The PDK used here is ASAP7 with modified .lib files: the timing, capacitance and power values were changed, while the .lef, .gds and wire RC files are unchanged. All results below are for the modified .lib, and differ from what the original PDK gives.

==> src/rtl/panel_pkg.sv <==
// Shared types and io_bin field layout for the front-panel input encoder.
package panel_pkg;

  typedef enum logic [1:0] {
    IDLE,
    FIRE,
    WAIT_RELEASE
  } state_t;

  localparam int DATA_LSB = 0;
  localparam int DATA_W   = 4;
  localparam int STB_LSB  = 4;
  localparam int NUM_BTN  = 3;
  localparam int BIN_W    = 12;

  function automatic logic [NUM_BTN-1:0] lowest_one_hot(input logic [NUM_BTN-1:0] v);
    return v & (~v + NUM_BTN'(1));
  endfunction

  function automatic logic multi_hot(input logic [NUM_BTN-1:0] v);
    return (v & (v - NUM_BTN'(1))) != '0;
  endfunction

endpackage

==> src/rtl/panel_debounce.sv <==
// One raw board input: two-flop synchroniser followed by a stable-count debouncer.
module panel_debounce #(
  parameter int DEBOUNCE_CYCLES = 4
) (
  input  logic clk,
  input  logic rst_n,
  input  logic raw,
  output logic deb
);

  localparam int CNT_W = $clog2(DEBOUNCE_CYCLES) + 1;
  localparam logic [CNT_W-1:0] CNT_LAST = CNT_W'(DEBOUNCE_CYCLES - 1);

  logic             sync1;
  logic             sync2;
  logic [CNT_W-1:0] cnt;

  // NOTE: non-blocking assignments keep sync1 -> sync2 a true two-stage shift.
  always_ff @(posedge clk or negedge rst_n) begin
    if (!rst_n) begin
      sync1 <= 1'b0;
      sync2 <= 1'b0;
      cnt   <= '0;
      deb   <= 1'b0;
    end else begin
      sync1 <= raw;
      sync2 <= sync1;
      if (sync2 == deb) begin
        cnt <= '0;
      end else if (cnt == CNT_LAST) begin
        // The edge that would take the count to DEBOUNCE_CYCLES commits the new level.
        deb <= sync2;
        cnt <= '0;
      end else begin
        cnt <= cnt + CNT_W'(1);
      end
    end
  end

endmodule

==> src/rtl/panel_input_encoder.sv <==
// Front-panel encoder: debounced switches/buttons to a one-hot write strobe on io_bin.
// Optional auto-repeat while a button is held: define PANEL_INPUT_AUTO_REPEAT_EN.
module panel_input_encoder
  import panel_pkg::*;
#(
  parameter int DEBOUNCE_CYCLES = 4,
  parameter int REPEAT_CYCLES   = 16
) (
  input  logic               clock,
  input  logic               reset,
  input  logic [DATA_W-1:0]  io_sw,
  input  logic [NUM_BTN-1:0] io_btn,
  output logic [BIN_W-1:0]   io_bin,
  output logic               io_conflict
);

  if (DEBOUNCE_CYCLES < 2 || REPEAT_CYCLES < 2) begin : g_bad_param
    $error("panel_input_encoder: DEBOUNCE_CYCLES and REPEAT_CYCLES must be at least 2");
  end

  localparam int NUM_IN = DATA_W + NUM_BTN;

  logic [NUM_IN-1:0]  raw;
  logic [NUM_IN-1:0]  deb;
  logic [DATA_W-1:0]  deb_sw;
  logic [NUM_BTN-1:0] deb_btn;
  logic [NUM_BTN-1:0] deb_btn_d;
  logic [NUM_BTN-1:0] rise;
  logic [NUM_BTN-1:0] first_rise;

  assign raw = {io_btn, io_sw};

  for (genvar i = 0; i < NUM_IN; i++) begin : g_deb
    panel_debounce #(
      .DEBOUNCE_CYCLES(DEBOUNCE_CYCLES)
    ) u_deb (
      .clk  (clock),
      .rst_n(reset),
      .raw  (raw[i]),
      .deb  (deb[i])
    );
  end

  assign deb_sw     = deb[DATA_W-1:0];
  assign deb_btn    = deb[NUM_IN-1:DATA_W];
  assign rise       = deb_btn & ~deb_btn_d;
  assign first_rise = lowest_one_hot(rise);

  state_t             state, state_next;
  logic [NUM_BTN-1:0] strobe, strobe_next;
  logic [DATA_W-1:0]  data, data_next;
  logic               conflict, conflict_next;

`ifdef PANEL_INPUT_AUTO_REPEAT_EN
  localparam int REP_W = $clog2(REPEAT_CYCLES) + 1;
  // WAIT_RELEASE entered one cycle after the strobe, so the repeat fires two counts early.
  localparam logic [REP_W-1:0] REP_LAST = REP_W'(REPEAT_CYCLES - 2);

  logic [NUM_BTN-1:0] origin, origin_next;
  logic [REP_W-1:0]   rep_cnt, rep_next;
`endif

  always_ff @(posedge clock or negedge reset) begin
    if (!reset) begin
      state     <= IDLE;
      strobe    <= '0;
      data      <= '0;
      conflict  <= 1'b0;
      deb_btn_d <= '0;
`ifdef PANEL_INPUT_AUTO_REPEAT_EN
      origin    <= '0;
      rep_cnt   <= '0;
`endif
    end else begin
      state     <= state_next;
      strobe    <= strobe_next;
      data      <= data_next;
      conflict  <= conflict_next;
      deb_btn_d <= deb_btn;
`ifdef PANEL_INPUT_AUTO_REPEAT_EN
      origin    <= origin_next;
      rep_cnt   <= rep_next;
`endif
    end
  end

  // NOTE: every output of this block gets a default first, so no path can infer a latch.
  always_comb begin
    state_next    = state;
    strobe_next   = '0;
    data_next     = data;
    conflict_next = 1'b0;
`ifdef PANEL_INPUT_AUTO_REPEAT_EN
    origin_next   = origin;
    rep_next      = rep_cnt;
`endif
    unique case (state)
      IDLE: begin
        data_next = deb_sw;
        if (rise != '0) begin
          state_next    = FIRE;
          strobe_next   = first_rise;
          conflict_next = multi_hot(rise);
`ifdef PANEL_INPUT_AUTO_REPEAT_EN
          origin_next   = first_rise;
`endif
        end
      end
      FIRE: begin
        state_next = WAIT_RELEASE;
`ifdef PANEL_INPUT_AUTO_REPEAT_EN
        rep_next   = '0;
`endif
      end
      WAIT_RELEASE: begin
        if (deb_btn == '0) begin
          state_next = IDLE;
        end
`ifdef PANEL_INPUT_AUTO_REPEAT_EN
        else if ((deb_btn & origin) != '0) begin
          if (rep_cnt == REP_LAST) begin
            state_next  = FIRE;
            strobe_next = origin;
            data_next   = deb_sw;
          end else begin
            rep_next = rep_cnt + REP_W'(1);
          end
        end
`endif
      end
      default: state_next = IDLE;
    endcase
  end

  always_comb begin
    io_bin                        = '0;
    io_bin[DATA_LSB +: DATA_W]    = data;
    io_bin[STB_LSB  +: NUM_BTN]   = strobe;
  end

  assign io_conflict = conflict;

endmodule

==> config.mk <==
export PLATFORM = asap7
export DESIGN_NAME = panel_input_encoder
export DESIGN_NICKNAME = d
export VERILOG_FILES = /design/src/rtl/panel_pkg.sv /design/src/rtl/panel_debounce.sv /design/src/rtl/panel_input_encoder.sv
export SDC_FILE = /design/constraint.sdc
export NUM_CORES = 1
export LEC_CHECK = 0
export BUFFER_PORTS_ARGS = -buffer_cell BUFx2_ASAP7_75t_R
export CORE_ASPECT_RATIO = 0.75
export CORE_MARGIN = 1
export CORE_UTILIZATION = 45
export CORNER = WC
export DETAILED_ROUTE_END_ITERATION = 8
export PLACE_DENSITY = 0.65
export SYNTH_ARGS = -nofsm -noshare
export SYNTH_HDL_FRONTEND = slang
export SYNTH_SLANG_ARGS = --single-unit
export WC_NLDM_LIB_FILES = /design/modified/asap7sc7p5t_AO_RVT_SS_nldm_211120.lib /design/modified/asap7sc7p5t_INVBUF_RVT_SS_nldm_220122.lib /design/modified/asap7sc7p5t_OA_RVT_SS_nldm_211120.lib /design/modified/asap7sc7p5t_SIMPLE_RVT_SS_nldm_211120.lib /design/modified/asap7sc7p5t_SEQ_RVT_SS_nldm_220123.lib
==> constraint.sdc <==
# times in ps, capacitances in fF
create_clock -name clock -period 190 [get_ports clock]
set_input_delay 19 -clock clock [delete_from_list [all_inputs] [get_ports clock]]
set_output_delay 19 -clock clock [all_outputs]
set_load 0.5 [all_outputs]
==> asap7_excerpts/config.mk <==
# Some lines of asap7/config.mk
# The design's config.mk overrides what is set with ?=.
export DONT_USE_CELLS          = *x1p*_ASAP7* *xp*_ASAP7*
export DONT_USE_CELLS          += SDF* ICG*
export IO_PLACER_H             ?= M4
export IO_PLACER_V             ?= M5
export MIN_ROUTING_LAYER       ?= M2
export MIN_CLK_ROUTING_LAYER   ?= M4
export MAX_ROUTING_LAYER       ?= M7
==> asap7_excerpts/tech.lef <==
# Some lines of asap7/lef/asap7_tech_1x_201209.lef
LAYER M1
  TYPE ROUTING ;
  DIRECTION VERTICAL ;
  PITCH 0.036 ;
  WIDTH 0.018 ;
END M1
LAYER M2
  TYPE ROUTING ;
  DIRECTION HORIZONTAL ;
  WIDTH 0.018 ;
  PITCH 0.045 0.036 ;
END M2
LAYER M3
  TYPE ROUTING ;
  DIRECTION VERTICAL ;
  PITCH 0.036 ;
  WIDTH 0.018 ;
END M3
LAYER M4
  TYPE ROUTING ;
  DIRECTION HORIZONTAL ;
  PITCH 0.048 ;
  WIDTH 0.024 ;
END M4
LAYER M5
  TYPE ROUTING ;
  DIRECTION VERTICAL ;
  PITCH 0.048 ;
  WIDTH 0.024 ;
END M5
LAYER M6
  TYPE ROUTING ;
  DIRECTION HORIZONTAL ;
  PITCH 0.064 ;
  WIDTH 0.032 ;
END M6
LAYER M7
  TYPE ROUTING ;
  DIRECTION VERTICAL ;
  PITCH 0.064 ;
  WIDTH 0.032 ;
  TYPE ROUTING ;
  DIRECTION VERTICAL ;
END M7
# Some lines of asap7/lef/asap7sc7p5t_28_R_1x_220121a.lef
SITE asap7sc7p5t
  CLASS CORE ;
  SIZE 0.054 BY 0.270 ;
END asap7sc7p5t
==> asap7_excerpts/setRC.tcl <==
# Some lines of asap7/setRC.tcl
# kohm/um and fF/um, for estimates until the routed wires are extracted.
set_layer_rc -layer M2 -resistance 4.62311E-02 -capacitance 1.84542E-01
set_layer_rc -layer M3 -resistance 3.63251E-02 -capacitance 1.53955E-01
set_layer_rc -layer M4 -resistance 2.03083E-02 -capacitance 1.89434E-01
set_layer_rc -layer M5 -resistance 1.93005E-02 -capacitance 1.71593E-01
set_layer_rc -layer M6 -resistance 1.18619E-02 -capacitance 1.76146E-01
set_layer_rc -layer M7 -resistance 1.25311E-02 -capacitance 1.47030E-01
set_wire_rc -signal -resistance 3.23151E-02 -capacitance 1.73323E-01
set_wire_rc -clock -resistance 5.13971E-02 -capacitance 1.44549E-01
==> asap7_excerpts/modified/cells.lib <==
/* modified .lib (not the original values) */
/* An excerpt, not the whole library; the values are the modified ones that the flow read. Cells:
   for some kinds of gate, the type with the most total area after synthesis of run 1. It also
   covers part of the worst setup path after synthesis of run 1. Delay tables are given for some
   arcs of that path, cut to the rows and columns near its slews and loads. Of an arc's conditions,
   only those that set its delay on the path are kept. The other tables are samples, cut to their
   first index points. Units and nominal conditions, the same in each file, are given once. Other
   cells, attributes and tables are omitted. */
/* /design/modified/asap7sc7p5t_AO_RVT_SS_nldm_211120.lib (modified) */
library (asap7sc7p5t_AO_RVT_SS_nldm_211120) {
  delay_model : table_lookup;
  capacitive_load_unit (1,ff);
  leakage_power_unit : "1pW";
  time_unit : "1ps";
  voltage_unit : "1V";
  nom_voltage : 0.63;
  lu_table_template (delay_template_7x7_x1) {
    variable_1 : input_net_transition;
    variable_2 : total_output_net_capacitance;
  }
  cell (AOI21x1_ASAP7_75t_R) {
    area : 0.11664;
    leakage_power () {
      value : 1175.7;
    }
    pin (Y) {
      direction : output;
      function : "(!A1 * !B) + (!A2 * !B)";
      max_capacitance : 23.04;
      timing () {
        related_pin : "A1";
        timing_sense : negative_unate;
        timing_type : combinational;
        cell_rise (delay_template_7x7_x1) {
          index_1 ("5, 10, 20");
          index_2 ("0.36, 0.72");
          values ( \
            "12.1649, 14.6477", \
            "13.3657, 15.8666", \
            "15.6382, 18.2612" \
          );
        }
      }
    }
    pin (A1) {
      direction : input;
      capacitance : 1.09122;
      rise_capacitance : 1.08206;
      fall_capacitance : 1.09122;
    }
    pin (A2) {
      direction : input;
      capacitance : 0.938473;
      rise_capacitance : 0.938473;
      fall_capacitance : 0.936089;
    }
    pin (B) {
      direction : input;
      capacitance : 1.13033;
      rise_capacitance : 1.13033;
      fall_capacitance : 1.12809;
    }
  }
}
/* /design/modified/asap7sc7p5t_INVBUF_RVT_SS_nldm_220122.lib (modified) */
library (asap7sc7p5t_INVBUF_RVT_SS_nldm_211120) {
  lu_table_template (delay_template_7x7_x1) {
    variable_1 : input_net_transition;
    variable_2 : total_output_net_capacitance;
  }
  cell (BUFx2_ASAP7_75t_R) {
    area : 0.0729;
    leakage_power () {
      value : 1301.27;
    }
    pin (Y) {
      direction : output;
      function : "A";
      max_capacitance : 92.16;
      timing () {
        related_pin : "A";
        timing_sense : positive_unate;
        timing_type : combinational;
        cell_rise (delay_template_7x7_x1) {
          index_1 ("10, 20");
          index_2 ("1.44, 2.88");
          values ( \
            "24.1999, 29.0956", \
            "27.5052, 32.3568" \
          );
        }
      }
    }
    pin (A) {
      direction : input;
      capacitance : 0.481175;
      rise_capacitance : 0.481175;
      fall_capacitance : 0.481056;
    }
  }
  cell (INVx1_ASAP7_75t_R) {
    area : 0.04374;
    leakage_power () {
      value : 685.943;
    }
    pin (Y) {
      direction : output;
      function : "!A";
      max_capacitance : 46.08;
      timing () {
        related_pin : "A";
        timing_sense : negative_unate;
        timing_type : combinational;
        cell_rise (delay_template_7x7_x1) {
          index_1 ("5, 10, 20");
          index_2 ("0.72, 1.44");
          values ( \
            "8.14754, 11.9911", \
            "9.59851, 13.4686", \
            "12.4722, 16.4236" \
          );
        }
      }
    }
    pin (A) {
      direction : input;
      capacitance : 0.486163;
      rise_capacitance : 0.486163;
      fall_capacitance : 0.485614;
    }
  }
}
/* /design/modified/asap7sc7p5t_OA_RVT_SS_nldm_211120.lib (modified) */
library (asap7sc7p5t_OA_RVT_SS_nldm_211120) {
  lu_table_template (delay_template_7x7_x1) {
    variable_1 : input_net_transition;
    variable_2 : total_output_net_capacitance;
  }
  cell (OA211x2_ASAP7_75t_R) {
    area : 0.11664;
    leakage_power () {
      value : 2132.48;
    }
    pin (Y) {
      direction : output;
      function : "(A1 * B * C) + (A2 * B * C)";
      max_capacitance : 92.16;
      timing () {
        related_pin : "B";
        timing_sense : positive_unate;
        timing_type : combinational;
        when : "(A1 * !A2 * C)";
        cell_rise (delay_template_7x7_x1) {
          index_1 ("10, 20");
          index_2 ("1.44, 2.88");
          values ( \
            "28.5839, 33.2148", \
            "30.4601, 35.0863" \
          );
        }
      }
    }
    pin (A1) {
      direction : input;
      capacitance : 0.429892;
      rise_capacitance : 0.427551;
      fall_capacitance : 0.429892;
    }
    pin (A2) {
      direction : input;
      capacitance : 0.457333;
      rise_capacitance : 0.457333;
      fall_capacitance : 0.456905;
    }
    pin (B) {
      direction : input;
      capacitance : 0.346695;
      rise_capacitance : 0.346695;
      fall_capacitance : 0.341938;
    }
    pin (C) {
      direction : input;
      capacitance : 0.356398;
      rise_capacitance : 0.356398;
      fall_capacitance : 0.349856;
    }
  }
}
/* /design/modified/asap7sc7p5t_SIMPLE_RVT_SS_nldm_211120.lib (modified) */
library (asap7sc7p5t_SIMPLE_RVT_SS_nldm_211120) {
  lu_table_template (delay_template_7x7_x1) {
    variable_1 : input_net_transition;
    variable_2 : total_output_net_capacitance;
  }
  power_lut_template (power_template_7x7_x1) {
    variable_1 : input_transition_time;
    variable_2 : total_output_net_capacitance;
  }
  cell (AND2x2_ASAP7_75t_R) {
    area : 0.08748;
    leakage_power () {
      value : 2348.8;
    }
    pin (Y) {
      direction : output;
      function : "(A * B)";
      max_capacitance : 92.16;
      timing () {
        related_pin : "A";
        timing_sense : positive_unate;
        timing_type : combinational;
        cell_rise (delay_template_7x7_x1) {
          index_1 ("5, 10, 20");
          index_2 ("1.44, 2.88");
          values ( \
            "16.4323, 19.7272", \
            "17.2604, 20.5536", \
            "18.7816, 22.0646" \
          );
        }
      }
      internal_power () {
        related_pin : "B";
        rise_power (power_template_7x7_x1) {
          index_1 ("5, 10");
          index_2 ("1.44, 2.88, 5.76");
          values ( \
            "0.0819203, 0.0854898, 0.0886599", \
            "0.0809185, 0.0842514, 0.0875082" \
          );
        }
      }
    }
    pin (A) {
      direction : input;
      capacitance : 0.429596;
      rise_capacitance : 0.429596;
      fall_capacitance : 0.419668;
    }
    pin (B) {
      direction : input;
      capacitance : 0.470772;
      rise_capacitance : 0.470292;
      fall_capacitance : 0.470772;
    }
  }
  cell (NAND2x1_ASAP7_75t_R) {
    area : 0.08748;
    leakage_power () {
      value : 1050.5;
    }
    pin (Y) {
      direction : output;
      function : "(!A) + (!B)";
      max_capacitance : 46.08;
      timing () {
        related_pin : "A";
        timing_sense : negative_unate;
        timing_type : combinational;
        cell_rise (delay_template_7x7_x1) {
          index_1 ("5, 10");
          index_2 ("0.72, 1.44");
          values ( \
            "12.5298, 16.5029", \
            "13.9062, 17.9133" \
          );
        }
      }
    }
    pin (A) {
      direction : input;
      capacitance : 0.860156;
      rise_capacitance : 0.860156;
      fall_capacitance : 0.829951;
    }
    pin (B) {
      direction : input;
      capacitance : 0.859733;
      rise_capacitance : 0.859647;
      fall_capacitance : 0.859733;
    }
  }
  cell (NOR2x1_ASAP7_75t_R) {
    area : 0.08748;
    leakage_power () {
      value : 1501.31;
    }
    pin (Y) {
      direction : output;
      function : "(!A * !B)";
      max_capacitance : 46.08;
      timing () {
        related_pin : "A";
        timing_sense : negative_unate;
        timing_type : combinational;
        cell_rise (delay_template_7x7_x1) {
          index_1 ("5, 10, 20");
          index_2 ("0.72, 1.44");
          values ( \
            "9.4824, 12.6445", \
            "10.5922, 13.7778", \
            "12.5135, 15.7228" \
          );
        }
      }
    }
    pin (A) {
      direction : input;
      capacitance : 0.977813;
      rise_capacitance : 0.949616;
      fall_capacitance : 0.977813;
    }
    pin (B) {
      direction : input;
      capacitance : 0.99388;
      rise_capacitance : 0.99388;
      fall_capacitance : 0.992088;
    }
  }
  cell (OR3x1_ASAP7_75t_R) {
    area : 0.08748;
    leakage_power () {
      value : 697.009;
    }
    pin (Y) {
      direction : output;
      function : "(A) + (B) + (C)";
      max_capacitance : 46.08;
      timing () {
        related_pin : "A";
        timing_sense : positive_unate;
        timing_type : combinational;
        cell_rise (delay_template_7x7_x1) {
          index_1 ("5, 10");
          index_2 ("0.72, 1.44");
          values ( \
            "16.3632, 20.5085", \
            "17.8466, 22.0124" \
          );
        }
      }
    }
    pin (A) {
      direction : input;
      capacitance : 0.669998;
      rise_capacitance : 0.669998;
      fall_capacitance : 0.669096;
    }
    pin (B) {
      direction : input;
      capacitance : 0.623302;
      rise_capacitance : 0.615257;
      fall_capacitance : 0.623302;
    }
    pin (C) {
      direction : input;
      capacitance : 0.623937;
      rise_capacitance : 0.613038;
      fall_capacitance : 0.623937;
    }
  }
  cell (TIEHIx1_ASAP7_75t_R) {
    area : 0.04374;
    leakage_power () {
      value : 1.2978;
    }
    pin (H) {
      direction : output;
      function : "1";
    }
  }
  cell (XOR2x2_ASAP7_75t_R) {
    area : 0.16038;
    leakage_power () {
      value : 1843.26;
    }
    pin (Y) {
      direction : output;
      function : "(A * !B) + (!A * B)";
      max_capacitance : 92.16;
      timing () {
        related_pin : "A";
        timing_sense : negative_unate;
        timing_type : combinational;
        when : "B";
        cell_rise (delay_template_7x7_x1) {
          index_1 ("40, 80, 160");
          index_2 ("1.44, 2.88");
          values ( \
            "52.7845, 58.1725", \
            "60.8319, 66.216", \
            "72.0585, 77.45" \
          );
        }
      }
      internal_power () {
        related_pin : "B";
        when : "!A";
        rise_power (power_template_7x7_x1) {
          index_1 ("5, 10, 20");
          index_2 ("1.44, 2.88");
          values ( \
            "0.112707, 0.116154", \
            "0.112015, 0.115323", \
            "0.111079, 0.114256" \
          );
        }
      }
    }
    pin (A) {
      direction : input;
      capacitance : 0.83031;
      rise_capacitance : 0.767837;
      fall_capacitance : 0.83031;
    }
    pin (B) {
      direction : input;
      capacitance : 0.883133;
      rise_capacitance : 0.883133;
      fall_capacitance : 0.875289;
    }
  }
}
/* /design/modified/asap7sc7p5t_SEQ_RVT_SS_nldm_220123.lib (modified) */
library (asap7sc7p5t_SEQ_RVT_SS_nldm_220123) {
  lu_table_template (delay_template_7x7) {
    variable_1 : input_net_transition;
    variable_2 : total_output_net_capacitance;
  }
  power_lut_template (passive_power_template_7x1) {
    variable_1 : input_transition_time;
  }
  cell (DFFASRHQNx1_ASAP7_75t_R) {
    area : 0.37908;
    leakage_power () {
      value : 4645.09;
    }
    pin (QN) {
      direction : output;
      function : "IQN";
      max_capacitance : 46.08;
      timing () {
        related_pin : "CLK";
        timing_sense : non_unate;
        timing_type : rising_edge;
        cell_fall (delay_template_7x7) {
          index_1 ("5, 10");
          index_2 ("2.88, 5.76, 11.52");
          values ( \
            "61.2975, 73.422, 92.6949", \
            "62.3925, 74.5087, 93.8029" \
          );
        }
      }
    }
    pin (CLK) {
      direction : input;
      capacitance : 0.403603;
      rise_capacitance : 0.403603;
      fall_capacitance : 0.403058;
      internal_power () {
        when : "(!D * !RESETN * !SETN * !QN)";
        rise_power (passive_power_template_7x1) {
          index_1 ("5, 10, 20");
          values ( \
            "0.203777, 0.202268, 0.199878" \
          );
        }
      }
    }
    pin (D) {
      direction : input;
      capacitance : 0.490864;
      rise_capacitance : 0.490864;
      fall_capacitance : 0.485174;
    }
    pin (RESETN) {
      direction : input;
      capacitance : 0.654743;
      rise_capacitance : 0.654743;
      fall_capacitance : 0.651991;
    }
    pin (SETN) {
      direction : input;
      capacitance : 0.954561;
      rise_capacitance : 0.954561;
      fall_capacitance : 0.954087;
    }
    ff (IQN,IQNN) {
      clear : "!SETN";
      clocked_on : "CLK";
      next_state : "!D";
      preset : "!RESETN";
    }
  }
}
The following results are with the modified .lib, not the original.
[The excerpt's cells in the synthesized netlist of run 1]
Instances and area
  DFFASRHQNx1: count 55, total area 20.849 um^2
  XOR2x2: count 14, total area 2.245 um^2
  AND2x2: count 15, total area 1.312 um^2
  AOI21x1: count 11, total area 1.283 um^2
  INVx1: count 25, total area 1.094 um^2
  OA211x2: count 9, total area 1.050 um^2
  BUFx2: count 14, total area 1.021 um^2
  NAND2x1: count 9, total area 0.787 um^2
  NOR2x1: count 8, total area 0.700 um^2
  OR3x1: count 1, total area 0.087 um^2
  TIEHIx1: count 1, total area 0.044 um^2
  other types (10): count 24, total area 2.187 um^2
  total: count 186, total area 32.659 um^2

[Worst setup path after synthesis of run 1, arc by arc]
No wires, ideal clock.
Start of the path
  path kind: register to register
  launch clock arrival: 0.0 ps
Arc by arc
  DFFASRHQNx1: timing arc CLK to QN, edge in and out rise to fall, input transition 0.0 ps, fanout 4, load capacitance 4.23 fF, cell delay 65.9 ps, output arrival 65.9 ps
  XOR2x2: timing arc A to Y, edge in and out fall to rise, input transition 42.9 ps, fanout 3, load capacitance 1.25 fF, cell delay 52.6 ps, output arrival 118.5 ps
  OA211x2: timing arc B to Y, edge in and out rise to rise, input transition 17.0 ps, fanout 1, load capacitance 0.48 fF, cell delay 26.8 ps, output arrival 145.3 ps
  BUFx2: timing arc A to Y, edge in and out rise to rise, input transition 11.4 ps, fanout 1, load capacitance 0.49 fF, cell delay 21.4 ps, output arrival 166.7 ps
End of the path
  arrival time: 166.7 ps
  data required time: 170.6 ps
  slack: 3.8 ps

The following results are with the modified .lib, not the original.
==> results of run 1 <==
==> cells in the mapped netlist (4+ instances only) <==
master,n
DFFASRHQNx1,55
INVx1,25
AND2x2,15
BUFx2,14
XOR2x2,14
AND3x1,12
AOI21x1,11
NAND2x1,9
OA211x2,9
NOR2x1,8
AND4x1,4
==> kinds of logic after synthesis <==
| kind of cell | count (synthesis) | share of synthesized area |
|---|---|---|
| xor gates and xnor gates | 14 | 0.0688 |
| DFF | 55 | 0.638 |
| buffers and inverters | 43 | 0.0741 |
| other | 2 | 0.00268 |
| and+or+nand+nor | 49 | 0.133 |
| AOI/OAI and AO/OA | 23 | 0.0830 |
==> stage by stage <==
stage	util	area [sq um]	TNS (ps)	setup WS, ps
2_1_floorplan	-	35.2	0	3.83
3_3_place_gp	0.520	37.1	0	16.4
3_5_place_dp	0.520	37.1	0	13.8
4_1_cts	0.559	39.9	-10.9	-3.74
5_1_grt	0.561	40.0	-59.2	-12.8
6_report	0.561	40.0	-8.65	-3.96
==> critical path, cell delays in order (launching register included) <==
cell         delay, ps
DFFASRHQNx1         63
INVx1               14
BUFx3               22
==> sequential cells by signal, indices dropped and copies added, names as in the netlist <==
name	count
data	4
deb_btn_d	3
g_deb.u_deb.cnt	21
g_deb.u_deb.deb	7
g_deb.u_deb.sync1	7
g_deb.u_deb.sync2	7
io_conflict	1
state	2
strobe	3
==> cell type report <==
type | instances | area (sq um)
Inverter | 28 | 1.31
Tap cell | 54 | 1.57
Timing Repair Buffer | 46 | 3.63
Tie cell | 60 | 2.62
Clock buffer | 8 | 0.714
Sequential cell | 55 | 20.8
Multi-Input combinational cell | 86 | 9.30
Fill cell | 389 | 31.2
==> cells in the final DEF (no fill, tap or decap) <==
cell,Yosys,final
INVx3,1,1
AO32x1,1,1
AND3x1,12,12
AND2x2,15,15
AND4x1,4,4
NAND2x1,9,9
BUFx3,1,14
BUFx2,14,38
AOI21x1,11,11
INVx4,1,1
OR3x1,1,1
TIEHIx1,1,55
OAI21x1,1,1
TIELOx1,1,5
BUFx10,0,1
XOR2x2,14,14
INVx2,1,1
DFFASRHQNx1,55,55
INVx1,25,25
BUFx6f,0,1
NOR2x1,8,8
OA211x2,9,9
AO22x2,1,1
==> worst paths after layout <==
| path | slack [ps] | startpoint | to | cells after the start |
|---|---|---|---|---|
| max in group asynchronous | 149 | reset | io_conflict | 4 |
| worst max-delay path | -4 | data[1] | io_bin[1] | 2 |
| worst min-delay path | 3 | reset | g_deb[0].u_deb.cnt[1] | 3 |
| worst max register to register | 6 | g_deb[4].u_deb.deb | g_deb[4].u_deb.cnt[2] | 2 |
| worst min register to register | 38 | g_deb[4].u_deb.sync1 | g_deb[4].u_deb.sync2 | 1 |
| min in group clock | 14 | io_btn[2] | g_deb[6].u_deb.sync1 | 4 |
==> what timing repair did <==
action                                  in CTS  in global routing
setup buffers                                4                  1
hold endpoints to repair                    62                  0
endpoints found under the setup margin       4                  8
gates resized for setup                      4                  4
hold buffers                                23                  0
==> power by group <==
part	internal (W)	switching, W
Clock	0.0000251	0.0000729
Sequential	0.000330	0.0000846
Combinational	0.000120	0.000107
==> layer usage <==
metal  vias to the layer above  global-route usage  part of all wire  wire length, microns
M1                         700                   -                 -                     -
M6                           0                   0                 0                     0
M5                           0              0.0122             0.020                     8
M3                          86              0.0917              0.49                   195
M2                        1003               0.114              0.40                   160
M4                          16              0.0236             0.095                    38
M7                           -                   0                 0                     0
==> flow_summary.toml, run 1 <==
[routing]
first_pass_iters = 3
drt_iter0_drc = 37
drt-vias-per-instance = 5.36
wl_per_cell_microns = 1.19
num_vias = 1805
routed_wl_microns = 402
drc = 0
ant_nets = 0

[flow_run]
drv_cap = 0

[sta]
period_share = 1.02
worst_pin_slew_ps = 95.8
max_slew_margin = 0.701
whs_ps = 2.58
fin_crit_ps = 194
max_freq_mhz = 5160
slew_viol_final = 0
grt_setup_unrepaired = "yes"
hold_viol = 0
final.setup.worst_slack_ps = -3.96
finalSetupViolations = 3
finClkSkew_ps = 9.52

[global_route]
grt.overflow.total = 0
grt_pass1_wl_microns = 703
track_usage = 0.0489
grt_max_degree = 31
grt_pass1_vias = 1684

[cts]
cts_tree = "done"
root_buffer = "BUFx2"
cts_buffer_depth = 2
cts.sinks = 55
cts.clk_slew.worst_paths_ps = 62
clk_latency_ps = 76
cts_htree_levels = 2
cts_buffers = 5

[power]
p_total_w = 0.000740
p_leak_nw = 312
ir_worst_vdd_mv = 5.60
powerDensity_nw_per_um2 = 18500

[critical_path]
critical_path.startpoint_type = "flip-flop"
crit_fanout = 2
crit_required_ps = 171
crit_type = "flip-flop to output port"
arrival_ps = 175
crit_path_end_kind = "output port"

[place]
hpwl_microns = 283
place_congestion = 0.521
dpl.cell_count = 301
portBuffers = 16

[die]
fp.dieW_microns = 11.8
pin_count = 22
row_count = 27
fp.dieArea_sq_um = 111
die-height_microns = 9.38
core_area_sq_um = 71.3
start_util = 0.458

[final_layout]
final_cells = 337
layout-drive-gt1-share = 0.339
final_nets = 291
antennaDiodeCount = 0
syn_to_final_growth_pct = 22.5

[logic_synthesis]
synth-seq-area-share = 0.638
postSynthAreaPerCell_sq_um = 0.176
synth_area_leaders = "DFFASRHQNx1 64%, XOR2x2 6.9%, AND2x2 4.0%"
synth_ff_type = "DFFASRHQNx1"
synth_cell_types = 21
synth-seq-cells = 55
netlist_area_sq_um = 32.7
synth_top_area_cell = "DFFASRHQNx1"
netlist.area_leader.share = 0.638
synth_cells = 186
synthArstFlopShare = 1.00
ys_warn_count = 1

[hold_path]
hold_path.class = "input port to asynchronous set/reset pin"

[status]
status = "finished, violations left"
violations = "negative setup slack"
(Power assumes the default switching activity.)
==> inputs of run 2 (changes only) <==
Settings changed: CAP_MARGIN set to 20, REMOVE_ABC_BUFFERS set to 1.
The following results are with the modified .lib, not the original.
==> flow_summary.toml, run 2 (synthesized netlist as in run 1, its figures left out) <==
[status]
status = "finished, violations left"
violations = "negative setup slack"

[sta]
grt_setup_unrepaired = "yes"
final.setup.worst_slack_ps = -2.94
max_freq_mhz = 5180
max_slew_margin = 0.748
period_share = 1.02
worst_pin_slew_ps = 80.8
fin_crit_ps = 193
tns_ps = -5.16
finClkSkew_ps = 7.71
hold_viol = 0
slew_viol_final = 0
finalSetupViolations = 3
whs_ps = 15.6

[place]
place_ws_ps = 13.9
portBuffers = 16
place_congestion = 0.500
hpwl_microns = 297

[die]
die-height_microns = 9.38
pin_count = 22
start_util = 0.458
core_area_sq_um = 71.3
fp.dieArea_sq_um = 111
fp.dieW_microns = 11.8
row_count = 27

[final_layout]
layout_common_cells = "55 x DFFASRHQNx1, 55 x TIEHIx1, 37 x BUFx2"
syn_to_final_growth_pct = 23.3
layout-drive-gt1-share = 0.342
antennaDiodeCount = 0
regMostFlops = "g_deb.u_deb.cnt"
largest_reg_flops = 21
fin_util = 0.565
final_nets = 293

[hold_path]
hold_path.class = "input port to asynchronous set/reset pin"

[routing]
drt_iter0_drc = 33
ant_nets = 0
first_pass_iters = 3
drc = 0
drt-vias-per-instance = 5.18
wl_per_cell_microns = 1.20
num_vias = 1752
routed_wl_microns = 405
wl_m3_microns = 203
m2_length_microns = 166
wl_m4_microns = 24

[cts]
cts.sinks = 55
cts_buffers = 5
clk_latency_ps = 75
cts.clk_slew.worst_paths_ps = 60
cts_htree_levels = 2
cts_tree = "done"
cts_buffer_depth = 2
root_buffer = "BUFx2"

[critical_path]
crit_buf_inv = 2
reg2reg_from = "g_deb[4].u_deb.deb"
r2r_end = "io_conflict"
crit_type = "flip-flop to output port"
crit_chain = "INVx1 > BUFx3"
critical_path.startpoint_type = "flip-flop"
cp_top_family = "flip-flops"
crit_fanout = 2
arrival_ps = 174
r2r_setup_slack_ps = 7
crit_required_ps = 171
crit_path_end_kind = "output port"
critPathMaxStageDelay_ps = 62
worstRegToRegCells = 3
crit_slowest_cell = "DFFASRHQNx1"

[power]
pwr-share-comb = 0.311
p_leak_nw = 316
powerDensity_nw_per_um2 = 18400
p_clk_frac = 0.134
p_sw_frac = 0.353
pwr-share-seq = 0.555
p_int_w = 0.000480
p_sw_w = 0.000262
ir_worst_vdd_mv = 5.43

[global_route]
grt_pass1_wl_microns = 710
track_usage = 0.0492
grt_max_degree = 28
grt.overflow.total = 0
grt_pass1_vias = 1766

[flow_run]
drv_cap = 0
run 2: cell types whose count changed in the layout (fill, tap and decap cells not counted):
cell	delta
BUFx6f	+1
BUFx8	+1
BUFx2	-1
run 2: final cells by class:
type                            instances  area (sq um)
Tap cell                               54          1.57
Fill cell                             384          31.0
Tie cell                               60          2.62
Inverter                               28          1.31
Clock buffer                            7         0.744
Timing Repair Buffer                   48          3.85
Multi-Input combinational cell         86          9.30
Sequential cell                        55          20.8
run 2: tightest hold or removal path: cells and delay by family:
family	cells	cell delay [ps]
buffers and inverters	4	101
run 2: timing repair:
action,4_1_cts,5_1_grt
setup buffers,4,1
resized for setup,5,3
setup endpoints to repair,5,8
endpoints found under the hold margin,48,0
pin swaps,0,0
hold buffers,24,0
run 2: worst max path at each step:
stage	from	end	slack [ps]	depth (start not counted)
floorplan	g_deb[4].u_deb.deb	io_conflict	20	3
global placement	g_deb[4].u_deb.deb	io_conflict	16	3
CTS	data[2]	io_bin[2]	-8	2
detailed placement	g_deb[4].u_deb.deb	io_conflict	14	3
finish	data[1]	io_bin[1]	-3	2
global route	data[2]	io_bin[2]	-14	2
run 2: metrics by stage:
stage	total power, W	area (sq um)	std cells
floorplan	0.000587	34.1	229
global placement	0.000630	37.2	302
detailed placement	0.000635	37.2	302
CTS	0.000746	40.1	337
global route	0.000777	40.3	338
finish	0.000742	40.3	338
run 2: metal layers:
| layer | GRT usage | vias up | share of wire |
|---|---|---|---|
| M7 | 0 | - | 0 |
| M5 | 0.0141 | 0 | 0.027 |
| M4 | 0.0206 | 20 | 0.059 |
| M6 | 0 | 0 | 0 |
| M1 | - | 703 | - |
| M2 | 0.107 | 988 | 0.41 |
| M3 | 0.0996 | 41 | 0.50 |
run 2: power groups by stage:
stage,clock network (W),registers [W],logic [W]
3_5_place_dp,0,0.000423,0.000212
5_1_grt,0.000110,0.000420,0.000247
2_1_floorplan,0,0.000413,0.000174
4_1_cts,0.000103,0.000413,0.000230
3_3_place_gp,0,0.000421,0.000209
6_report,0.0000997,0.000412,0.000231
==> inputs of run 3 (changes only) <==
Settings changed: BUFFER_PORTS_ARGS -buffer_cell BUFx2_ASAP7_75t_R to -buffer_cell BUFx4_ASAP7_75t_R, CTS_CLUSTER_DIAMETER set to 40.
The following results are with the modified .lib, not the original.
==> flow_summary.toml, run 3 (synthesized netlist as in run 1, its figures left out) <==
[status]
status = "finished, violations left"
violations = "negative setup slack"

[routing]
num_vias = 1715
drt_iter0_drc = 54
routed_wl_microns = 401
drt-vias-per-instance = 5.15
wl_per_cell_microns = 1.20
first_pass_iters = 3
drc = 0
ant_nets = 0

[sta]
finalSetupViolations = 4
max_slew_margin = 0.465
hold_viol = 0
period_share = 1.03
grt_setup_unrepaired = "yes"
slew_viol_final = 0
worst_pin_slew_ps = 171
finClkSkew_ps = 8.29
max_freq_mhz = 5090
whs_ps = 5.56
fin_crit_ps = 197
final.setup.worst_slack_ps = -6.51

[critical_path]
crit_buf_inv = 2
crit_required_ps = 171
arrival_ps = 178
critical_path.startpoint_type = "flip-flop"
crit_chain = "INVx2 > BUFx6f"
cp_top_family = "flip-flops"
crit_fanout = 2
critPathMaxStageDelay_ps = 67
crit_slowest_cell = "DFFASRHQNx1"
crit_path_end_kind = "output port"
crit_type = "flip-flop to output port"

[global_route]
grt_pass1_vias = 1639
grt.overflow.total = 0
grt_pass1_wl_microns = 709
grt_max_degree = 56
track_usage = 0.0488

[final_layout]
layout-drive-gt1-share = 0.341
final_area_sq_um = 40.5
largest_reg_flops = 21
final_nets = 287
syn_to_final_growth_pct = 23.9
regMostFlops = "g_deb.u_deb.cnt"
antennaDiodeCount = 0
layout_common_cells = "55 x DFFASRHQNx1, 55 x TIEHIx1, 27 x BUFx2"

[place]
hpwl_microns = 271
place_congestion = 0.496
post_dp_cell_area_sq_um = 37.3
portBuffers = 16

[die]
row_count = 27
fp.dieArea_sq_um = 111
start_util = 0.458
fp.dieW_microns = 11.8
pin_count = 22
core_area_sq_um = 71.3
die-height_microns = 9.38

[cts]
cts_tree = "done"
cts_buffers = 5
cts.sinks = 55
clk_latency_ps = 77
cts_htree_levels = 2
root_buffer = "BUFx2"
cts_buffer_depth = 2
cts.clk_slew.worst_paths_ps = 64

[power]
powerDensity_nw_per_um2 = 18800
p_leak_nw = 323
ir_worst_vdd_mv = 6.46

[flow_run]
drv_cap = 0

[hold_path]
hold_path.class = "input port to asynchronous set/reset pin"
-- run 3: cell types whose count changed in the layout (fill, tap and decap cells not counted), sizes merged --
| cell | previous run | this run |
|---|---|---|
| BUF | 55 | 50 |
-- run 3: layer usage --
metal	track usage	wire (microns)	vias to the layer above
M7	0	0	-
M6	0	0	0
M5	0.0152	15	0
M4	0.0221	26	18
M3	0.0923	191	50
M2	0.111	168	955
M1	-	-	692
-- run 3: power breakdown --
part	switching [W]	internal, W	leakage, nW	total (W)
clock network	0.0000759	0.0000378	11.7	0.000114
logic	0.000109	0.000124	164	0.000233
registers	0.0000852	0.000330	148	0.000415
total	0.000270	0.000492	323	0.000762
-- run 3: layout make-up --
class,instances,area (sq um)
multi-input combinational,86,9.30
tie,60,2.62
sequential,55,20.8
fill,368,30.8
tap,54,1.57
clock buffer,8,0.977
timing repair buffer,42,3.79
inverter,28,1.36
-- run 3: final timing paths --
check	from	endpoint	slack, ps	cells past startpoint
worst max-delay path	data[2]	io_bin[2]	-7	2
worst min-delay path	reset	g_deb[5].u_deb.cnt[0]	6	2
worst max register to register	g_deb[4].u_deb.deb	g_deb[4].u_deb.cnt[2]	7	2
worst min register to register	g_deb[5].u_deb.sync1	g_deb[5].u_deb.sync2	38	1
max in group asynchronous	reset	g_deb[3].u_deb.cnt[2]	140	2
min in group clock	io_btn[2]	g_deb[6].u_deb.sync1	24	4
-- run 3: repair_timing --
action / in CTS / in global routing
hold buffers: 20 / 2
setup endpoints to repair: 8 / 8
resized for setup: 12 / 2
setup buffers: 3 / 1
gates cloned: 0 / 0
pin swaps: 0 / 0
endpoints found under the hold margin: 62 / 2
-- run 3: per-stage QoR --
| stage | TNS [ps] | cells | util | power (W) | worst slack [ps] |
|---|---|---|---|---|---|
| after floorplan | 0 | 229 | - | 0.000587 | 19.8 |
| after global placement | 0 | 299 | 0.523 | 0.000634 | 16.3 |
| after detailed placement | 0 | 299 | 0.523 | 0.000638 | 14.4 |
| after CTS | -40.0 | 330 | 0.564 | 0.000765 | -13.3 |
| after global routing | -95.2 | 333 | 0.568 | 0.000797 | -17.7 |
| final | -16.9 | 333 | 0.568 | 0.000762 | -6.51 |
